File: src/rtl/pipe_hazard_ctrl.sv
// pipe_hazard_ctrl: pipeline write-enable/flush/bubble sequencing for the 5-stage core.
// Optional performance counters (stall_cnt, flush_cnt) enabled by PIPE_PERF_CNT_EN.
module pipe_hazard_ctrl #(
  parameter int MC_LAT = 4,
  parameter int CW     = 4
) (
  input  logic       clk,
  input  logic       rst_n,
  input  logic       idex_memread,
  input  logic [4:0] idex_rt,
  input  logic [4:0] ifid_rs,
  input  logic [4:0] ifid_rt,
  input  logic       ifid_uses_rt,
  input  logic       id_branch_taken,
  input  logic       id_jump,
  input  logic       ex_mc_start,
  input  logic       mem_wait,
  output logic       c_PCWrite,
  output logic       c_IFIDWrite,
  output logic       c_IDEXWrite,
  output logic       c_EXMEMWrite,
  output logic       c_if_flush,
  output logic       c_idex_bubble,
  output logic       c_exmem_bubble,
  output logic       c_mc_last,
  output logic [1:0] state
`ifdef PIPE_PERF_CNT_EN
  ,
  output logic [31:0] stall_cnt,
  output logic [31:0] flush_cnt
`endif
);
  typedef enum logic [1:0] {RUN = 2'd0, MC_WAIT = 2'd1} state_t;
  state_t st, st_nx;
  logic [CW-1:0] mc_cnt, mc_cnt_nx;
  logic lu, mc, redir, run, cnt_one;
  always_ff @(posedge clk or negedge rst_n)
    if (!rst_n) begin
      st     <= RUN;
      mc_cnt <= '0;
    end else begin
      st     <= st_nx;
      mc_cnt <= mc_cnt_nx;
    end
  always_comb begin
    st_nx     = st;
    mc_cnt_nx = mc_cnt;
    if (st == RUN) begin
      if (ex_mc_start && !mem_wait && MC_LAT >= 2) begin
        st_nx     = MC_WAIT;
        mc_cnt_nx = CW'(MC_LAT - 1);
      end
    end else if (!cnt_one) begin
      mc_cnt_nx = mc_cnt - CW'(1);
    end else if (!mem_wait) begin
      st_nx     = RUN;
      mc_cnt_nx = '0;
    end
  end
  assign lu      = idex_memread && idex_rt != 5'd0 &&
                   (idex_rt == ifid_rs || (ifid_uses_rt && idex_rt == ifid_rt));
  assign cnt_one = mc_cnt == CW'(1);
  assign mc      = st == MC_WAIT || ex_mc_start;
  assign redir   = id_branch_taken || id_jump;
  // run gates everything: reset forces all controls low, mem_wait freezes all
  assign run            = rst_n && !mem_wait;
  assign c_PCWrite      = run && !mc && !lu;
  assign c_IFIDWrite    = run && !mc && !lu;
  assign c_IDEXWrite    = run && !mc;
  assign c_EXMEMWrite   = run;
  assign c_exmem_bubble = run && mc;
  assign c_idex_bubble  = run && !mc && lu;
  assign c_if_flush     = run && !mc && !lu && redir;
  assign c_mc_last      = run && ((st == MC_WAIT && cnt_one) ||
                                  (st == RUN && ex_mc_start && MC_LAT == 1));
  assign state          = st;
`ifdef PIPE_PERF_CNT_EN
  always_ff @(posedge clk or negedge rst_n)
    if (!rst_n) begin
      stall_cnt <= '0;
      flush_cnt <= '0;
    end else begin
      stall_cnt <= stall_cnt + {31'd0, !c_PCWrite};
      flush_cnt <= flush_cnt + {31'd0, c_if_flush};
    end
`endif
endmodule
File: config.mk
export PLATFORM = asap7
export DESIGN_NAME = pipe_hazard_ctrl
export DESIGN_NICKNAME = d
export VERILOG_FILES = /design/src/rtl/pipe_hazard_ctrl.sv
export SDC_FILE = /design/constraint.sdc
export NUM_CORES = 1
export LEC_CHECK = 0
export ABC_AREA = 1
export BUFFER_PORTS_ARGS = -buffer_cell BUFx3_ASAP7_75t_R
export CORE_UTILIZATION = 49
export CORNER = WC
export CTS_CLUSTER_DIAMETER = 10
export DETAILED_ROUTE_END_ITERATION = 10
export GPL_TIMING_DRIVEN = 0
export PLACE_DENSITY = 0.85
export SKIP_CTS_REPAIR_TIMING = 1
export SYNTH_ARGS = -nofsm -noshare
export SYNTH_HDL_FRONTEND = slang
export SYNTH_SLANG_ARGS = --single-unit
File: constraint.sdc
# times in ps, capacitances in fF
create_clock -name clk -period 585 [get_ports clk]
set_clock_uncertainty 20 [all_clocks]
set_input_delay 58.5 -clock clk [delete_from_list [all_inputs] [get_ports clk]]
set_output_delay 58.5 -clock clk [all_outputs]
set_load 5 [all_outputs]
[Yosys cells after proc, flatten, opt, wreduce, memory -nomap -nowiden]
Cells that the tools add are included.
Word-level totals
  logic and storage cells: 41
  register bits after elaboration: 6
Operators by class
  equal/unequal tests: 7
  add/sub/neg operators: 1
  multiplexer cells: 8
  reduce and logical (&&, ||, !) cells: 23
Operators with widths (number)
  two-way mux 4 bit: 4
  logical AND 1 bit: 12
  equality test 5 bit: 2
  two-way mux 2 bit: 4
  nonzero test 5 bit: 1
  equality test 4 x 1 -> 1 bit, second input constant: 1
  inequality test 2 x 1 -> 1 bit, second input constant: 2
  subtractor 4 x 1 -> 4 bit, second input constant: 1
  zero test 1 bit: 3
  logical OR 1 bit: 3
  inequality test 3 x 2 -> 1 bit, second input constant: 1
  AND reduction 3 bit: 1
  equality test 2 x 1 -> 1 bit, second input constant: 1
  zero test 2 bit: 1
  AND reduction 2 bit: 1
  nonzero test 2 bit: 1

[Longest topological paths before layout]
Gate-level depths: netlist of the first run.
  depth in word-level cells: 7
  gate-level depth with buffers: 7
  depth with buffers taken out: 6

[Worst setup path after synthesis of the first run]
OpenSTA, ideal clock, no wires.
  kind: in2out
  start: input rst_n
  end: output c_PCWrite
  slack: 176.5 ps
  arrival: 330.0 ps
  stages on the path: 7
  data required time: 506.5 ps
  cell sequence: INVx1 > NOR2x2 > AND3x1 > BUFx3 > INVx1 > NOR2x1 > BUFx2
On the way
  word-level cells in the longest chain between the ends: 3
RTL lines
  start, declared: RTL line 8  | input logic rst_n,
  logical AND 1 bit: RTL line 66  | assign run = rst_n && !mem_wait;
  named net c_EXMEMWrite: RTL line 21  | output logic c_EXMEMWrite,
  logical AND 1 bit
  named net c_IDEXWrite: RTL line 20  | output logic c_IDEXWrite,
  logical AND 1 bit: RTL line 67  | assign c_PCWrite = run && !mc && !lu;
  end, declared: RTL line 18  | output logic c_PCWrite,
The timed path passes the listed nets, and every way through them passes these cells.

[Worst setup path after layout of the first run]
  start: register st[0], in the netlist state[0]
  end: output c_PCWrite
On the way
  word-level cells in the longest chain between the ends: 5
RTL lines
  start, declared: RTL line 34  | state_t st, st_nx;
  start signal, assigned: RTL line 42  | st <= st_nx;
  equality test 2 x 1 -> 1 bit: RTL line 63  | assign mc = st == MC_WAIT || ex_mc_start;
  logical OR 1 bit: RTL line 63
  zero test 1 bit: RTL line 67
  logical AND 1 bit (2 in a row): RTL line 67
No other way between the ends.

==> results.env, run 1 <==
RESULT_OF_THE_RUN='complete, no violations'
INITIAL_UTILIZATION_PCT=53.7
SYNTH_AREA_LEADER_CELL='DFFASRHQNx1_ASAP7_75t_R'
FIN_CRIT_PS=428
GLOBALROUTEM4UTIL_PCT=2.15
VDD.IR_DROP.WORST_mV=0.972
CLKTRANSATPATHREGS_PS=17
MAXSLEWVIOLCOUNT=0
FINAL_HOLD_VIOL_COUNT=0
SYNTH_AREA_SQ_UM=8.11
CLKLATENCYLATEPIN_PS=50
BUFFERS_ON_PORTS=31
YS_SEQ_ELEMENTS=5
WORST_SETUP_PATH_END_KIND='output pin'
LAYOUT_SETUP_WS_PS=157
CLOCKBUFFERDEPTH=2
MULTI_INPUT_AREA_SQ_UM=5.42
SETUP_VIOL=0
POSTLAYOUTCOREUTIL_PCT=80.6
ROUTE.FINAL.WIRE_LENGTH_UM=149
NETLIST_TOP_CELLS_AREA='DFFASRHQNx1_ASAP7_75t_R, XOR2x2_ASAP7_75t_R, OAI21x1_ASAP7_75t_R'
GRT_PASS1_VIAS=666
LAYER_WITH_THE_HIGHEST_USAGE_AFTER_GLOBAL_ROUTING='M3'
SYNTH.AVG_CELL_AREA_SQ_UM=0.125
WORST-SLEW-PIN-TRANSITION_PS=111
DRT-INITIAL-DRC-COUNT=13
NUMBER_OF_INSTANCES_IN_THE_SYNTHESIZED_NETLIST=65
YS_WARN_COUNT=1
DRTANTENNAVIOLNETS=0
DIE_WIDTH_UM=6.07
TYPE_OF_THE_MOST_CRITICAL_HOLD_PATH='primary input to asynchronous set/reset pin'
ALL_LAYER_GLOBAL_ROUTING_USAGE_PCT=5.11
PATH_CLASS='flop to output pin'
CORE_AREA_SQ_UM=15.1
RSZ0062_AT_GRT='false'
DIE_HEIGHT_UM=6.07
NUM_ROWS=14
TRITONCTS.NUM_BUFFERS=3
SEQ_AREA_FRAC_SYNTH_PCT=23.4
CRIT_FANOUT=5
POST_ROUTE_CELLS_DRIVE_ABOVE_1_SHARE_PCT=54.3
CRITICAL_PATH_ARRIVAL_PS=350
GRT_OVERFLOW=0
DP_CELLS=128
CLOCK.FMAX_GHz=2.34
STDCELL_COUNT=133
TRITONCTS='built'
SYNTHDOMINANTCELLAREASHARE_PCT=23.4
PROPORTION_OF_REGISTER_BITS_WITH_ASYNCHRONOUS_SET_OR_RESET_AFTER_SYNTHESIS_PCT=100
CTSROOTBUFFERMASTER='BUFx2_ASAP7_75t_R'
AREAGROWTHSYNTHTOFINISH_PCT=50.2
POST_SYNTH_NUM_CELL_TYPES=25
FIN_WORST_HOLD_SLACK_PS=1.39
MAX-CAP-VIOLATIONS=0
GR_UTIL_M2_PCT=9.81
MOST_FREQUENT_CELL_AFTER_SYNTHESIS='XOR2x2_ASAP7_75t_R'
MAX_SLEW_MARGIN_PCT=65.2
H-TREE-DEPTH=1
NETLIST_TOP_CELLS_COUNT='XOR2x2_ASAP7_75t_R, INVx1_ASAP7_75t_R, NOR2x1_ASAP7_75t_R'
N_FILL_CELL=92
TRITONCTS_NUM_SINKS=5
AREA_TAKEN_BY_FLIP_FLOPS_AND_LATCHES_SQ_UM=1.90
P_LEAK_uW=0.143
FINALWEIGHTEDCONGESTION=0.495
ROUTED_VIAS=627
CELLPOWERDENSITY_nW_PER_UM2=5050
DESIGN.FINAL.NETS=129
ENDPOINT_REQUIRED_TIME_ON_THE_CRITICAL_PATH_PS=506
IO_PINS=33
DRCVIOLATIONCOUNT=0
FINAL.PERIOD_UTILIZATION_PCT=73.2
ROUTED_WIRE_LENGTH_PER_INSTANCE_UM=1.12
DOMINANTREGCELLSYNTH='DFFASRHQNx1_ASAP7_75t_R'
PLACE_WORST_SETUP_SLACK_PS=191
TOTAL_DIE_AREA_SQ_UM=36.8
DR.PASS1.ITERS=2
ANTENNA_CELLS=0
TNS_PS=0
GR-USAGE-M3_PCT=9.88
GRT_PASS1_WL_UM=241
WORST_SETUP_PATH_START_KIND='flop'
PIN_COUNT_OF_THE_BIGGEST_NET_ENTERING_GLOBAL_ROUTING=8
DRT_VIA_DENSITY=4.71
PLACE.DETAILED.HPWL_UM=141
## area by class of cell
cell class | count | share of cell area [%]
plain buffers | 3 | 1.92
multi-input cells | 45 | 44.6
tie cells | 6 | 2.16
flip-flops and latches | 5 | 15.6
inverters | 10 | 3.83
well taps | 28 | 6.71
repair buffers | 32 | 22.9
clock buffers | 4 | 2.40
## cells in the final DEF (no fill, tap or decap), drive strengths merged
cell type and instances:
AO21 1, TIELO 1, NAND3 2, AOI21 2
INV 10, AND2 1, DFFASRHQN 5, BUF 39
OAI21 7, NOR2 9, OR2 1, NOR3 1
OR4 1, OR3 1, OA21 1, XOR2 10
AND3 4, OAI22 1, NAND2 2, TIEHI 5
XNOR2 1
## path summary, 6_finish.rpt
check / start / slack, ps / cells after the start / endpoint
setup / recovery: state[0] / 157 / 6 / c_PCWrite
hold / removal: rst_n / 1 / 2 / mc_cnt[0]
setup reg to reg: mc_cnt[2] / 246 / 6 / mc_cnt[1]
hold reg to reg: mc_cnt[2] / 70 / 1 / mc_cnt[2]
max in group asynchronous: rst_n / 528 / 2 / state[0]
min in group clk: mem_wait / 48 / 3 / state[0]
## where the power goes
part	leakage [uW]	total (uW)	switching (uW)	internal (uW)
clock network	0.00377	8.17	2.85	5.32
logic	0.127	34.9	18.5	16.3
registers	0.0125	18.5	4.71	13.7
total	0.143	61.5	26.1	35.3
## per-layer routing
| metal | up-vias | routed length, um |
|---|---|---|
| M5 | 0 | 14 |
| M7 | - | 0 |
| M3 | 37 | 63 |
| M2 | 298 | 51 |
| M4 | 16 | 20 |
| M1 | 276 | - |
| M6 | 0 | 0 |
## sequential cells by signal, summed over array words and instances, names as in the netlist
signal	flops
mc_cnt	4
state	1
## kinds of logic (layout without fill, tap and decap cells)
logic type	count (synthesis)	count (layout)	share of synthesized area, %
buf+inv	13	49	8.63
other cells	2	6	1.08
flops	5	5	23.4
compound gates	12	12	17.1
xor+xnor	11	11	21.8
simple gates	22	22	28.1
## critical path, cell delays in order, from the launching register on
cell and delay, ps:
DFFASRHQNx1_ASAP7_75t_R 117, AND3x1_ASAP7_75t_R 40, BUFx3_ASAP7_75t_R 29, INVx1_ASAP7_75t_R 22
NOR2x1_ASAP7_75t_R 25, BUFx2_ASAP7_75t_R 32, BUFx3_ASAP7_75t_R 34
## through the flow
step                      area (sq um)  total power [uW]
after floorplan                   8.28              45.9
after global placement            11.8              53.0
after detailed placement          11.8              53.5
after CTS                         12.1              61.7
after global routing              12.2              64.0
final                             12.2              61.5
Note: power is estimated with default switching activity, not from simulation.
==> run 2: changes to the inputs <==
CORE_UTILIZATION = 41   (was 49)
PLACE_DENSITY = 0.76   (was 0.85)
clock period = 370 ps   (was 585 ps; I/O delays follow)
==> results.env, run 2 (synthesis gave the netlist of run 1 again) <==
RESULT_OF_THE_RUN='finished, violations left'
VIOLATIONS='setup timing'
WORST-SLEW-PIN-TRANSITION_PS=84.4
ALL_LAYER_GLOBAL_ROUTING_USAGE_PCT=4.74
TOTAL_POWER_uW=112
RSZ0062_AT_GRT='true'
R2R_CELLS=7
FINALWEIGHTEDCONGESTION=0.475
DRT_VIA_DENSITY=4.70
SLOWEST_STAGE='DFFASRHQNx1_ASAP7_75t_R'
MOST-COMMON-LAYOUT-CELLS='BUFx3_ASAP7_75t_R, BUFx2_ASAP7_75t_R, XOR2x2_ASAP7_75t_R'
IO_PINS=33
LAYER_WITH_THE_HIGHEST_USAGE_AFTER_GLOBAL_ROUTING='M2'
CP.DEPTH=5
SETUP_VIOL=3
DRCVIOLATIONCOUNT=0
TYPE_OF_THE_MOST_CRITICAL_HOLD_PATH='primary input to asynchronous set/reset pin'
TOTAL_DIE_AREA_SQ_UM=41.6
MAXSLEWVIOLCOUNT=0
WORST_SETUP_PATH_END_KIND='output pin'
FINAL_HOLD_VIOL_COUNT=0
CORE_AREA_SQ_UM=18.9
PIN_COUNT_OF_THE_BIGGEST_NET_ENTERING_GLOBAL_ROUTING=8
MAX_SLEW_MARGIN_PCT=73.6
TRITONCTS='built'
REGMOSTFLOPS='mc_cnt'
WORST_SETUP_PATH_START_KIND='flop'
ANTENNA_CELLS=0
DR.PASS1.ITERS=2
POST_ROUTE_CELLS_DRIVE_ABOVE_1_SHARE_PCT=62.4
DIE_HEIGHT_UM=6.45
DIE_WIDTH_UM=6.45
GRT_OVERFLOW=0
POSTLAYOUTCOREUTIL_PCT=70.3
CLOCK.FMAX_GHz=2.59
CLOCKBUFFERDEPTH=2
BUFFERS_ON_PORTS=31
CRITICAL_PATH.TOP_DELAY_FAMILY='simple AND/OR/NAND/NOR gates'
VDD.IR_DROP.WORST_mV=2.09
CRIT_FANOUT=3
GR-USAGE-M3_PCT=8.50
P_LEAK_uW=0.160
GR_UTIL_M2_PCT=9.31
ENDPOINT_REQUIRED_TIME_ON_THE_CRITICAL_PATH_PS=313
DRTANTENNAVIOLNETS=0
DRT-INITIAL-DRC-COUNT=4
GRT_PASS1_VIAS=624
H-TREE-DEPTH=1
PATH_CELLS='INVx2 -> OR4x1 -> INVx2 -> AND3x1 -> BUFx3'
ROUTE.FINAL.WIRE_LENGTH_UM=175
INITIAL_UTILIZATION_PCT=42.9
PLACE_WORST_SETUP_SLACK_PS=13.8
CLKLATENCYLATEPIN_PS=52
ROUTED_WIRE_LENGTH_PER_INSTANCE_UM=1.17
GRT_PASS1_WL_UM=251
AREAGROWTHSYNTHTOFINISH_PCT=63.9
PATH_BUF_INV=3
CLKTRANSATPATHREGS_PS=17
GLOBALROUTEM4UTIL_PCT=1.72
CRITICAL_PATH_ARRIVAL_PS=330
TRITONCTS_NUM_SINKS=5
PATH_CLASS='flop to output pin'
LAYOUT_SETUP_WS_PS=-16.7
PLACE.DETAILED.HPWL_UM=143
FIN_WORST_HOLD_SLACK_PS=5.05
MAX-CAP-VIOLATIONS=0
TIMING.CRITICAL_PATH.MODE_CELL='INVx2_ASAP7_75t_R'
NUM_ROWS=16
FIN_CRIT_PS=387
CTSROOTBUFFERMASTER='BUFx2_ASAP7_75t_R'
TRITONCTS.NUM_BUFFERS=3
CELLPOWERDENSITY_nW_PER_UM2=8420
WORST_PATH_LARGEST_CELL_DELAY_PS=98
FINAL.PERIOD_UTILIZATION_PCT=105
ROUTED_VIAS=700
LAYOUT.CELLS.MOST_COMMON='BUFx3_ASAP7_75t_R'
DESIGN.FINAL.NETS=141
LARGEST_REGISTER_FFS=4
run 2: worst min-delay path, stage by stage:
cell,delay (ps)
BUFx2_ASAP7_75t_R,19
BUFx3_ASAP7_75t_R,23
BUFx2_ASAP7_75t_R,34
run 2: per-stage QoR:
stage | instances | cell area [sq um] | setup TNS [ps]
5_1_grt | 149 | 13.3 | -62.2
6_report | 149 | 13.3 | -29.7
3_5_place_dp | 132 | 12.0 | 0
4_1_cts | 136 | 12.3 | -112
2_1_floorplan | 69 | 8.34 | 0
3_3_place_gp | 132 | 12.0 | 0
run 2: cell type report:
class                           instances  area, sq um
Fill cell                             111         5.61
Multi-Input combinational cell         45         5.50
Timing Repair Buffer                   44         3.67
Sequential cell                         5         1.90
Tap cell                               32        0.933
Inverter                               10        0.496
Clock buffer                            4        0.292
Tie cell                                6        0.262
Buffer                                  3        0.233
run 2: metal layers:
layer / up-vias / wire [um]
M1: 300 / -
M2: 332 / 58
M3: 48 / 83
M4: 20 / 17
M5: 0 / 15
M6: 0 / 0
M7: - / 0
run 2: where the power goes:
part / internal, uW / total [uW] / leakage, uW / switching (uW)
sequential: 21.7 / 27.0 / 0.0125 / 5.24
clock: 8.40 / 13.1 / 0.00377 / 4.74
combinational: 35.6 / 71.7 / 0.144 / 35.9
total: 65.7 / 112 / 0.160 / 45.9
run 2: path summary, 6_finish.rpt:
check	from	endpoint	slack, ps
setup / recovery	mc_cnt[1]	c_mc_last	-17
hold / removal	rst_n	mc_cnt[1]	5
setup reg to reg	mc_cnt[2]	mc_cnt[1]	14
hold reg to reg	mc_cnt[3]	mc_cnt[3]	72
max in group asynchronous	rst_n	state[0]	309
min in group clk	mem_wait	state[0]	12
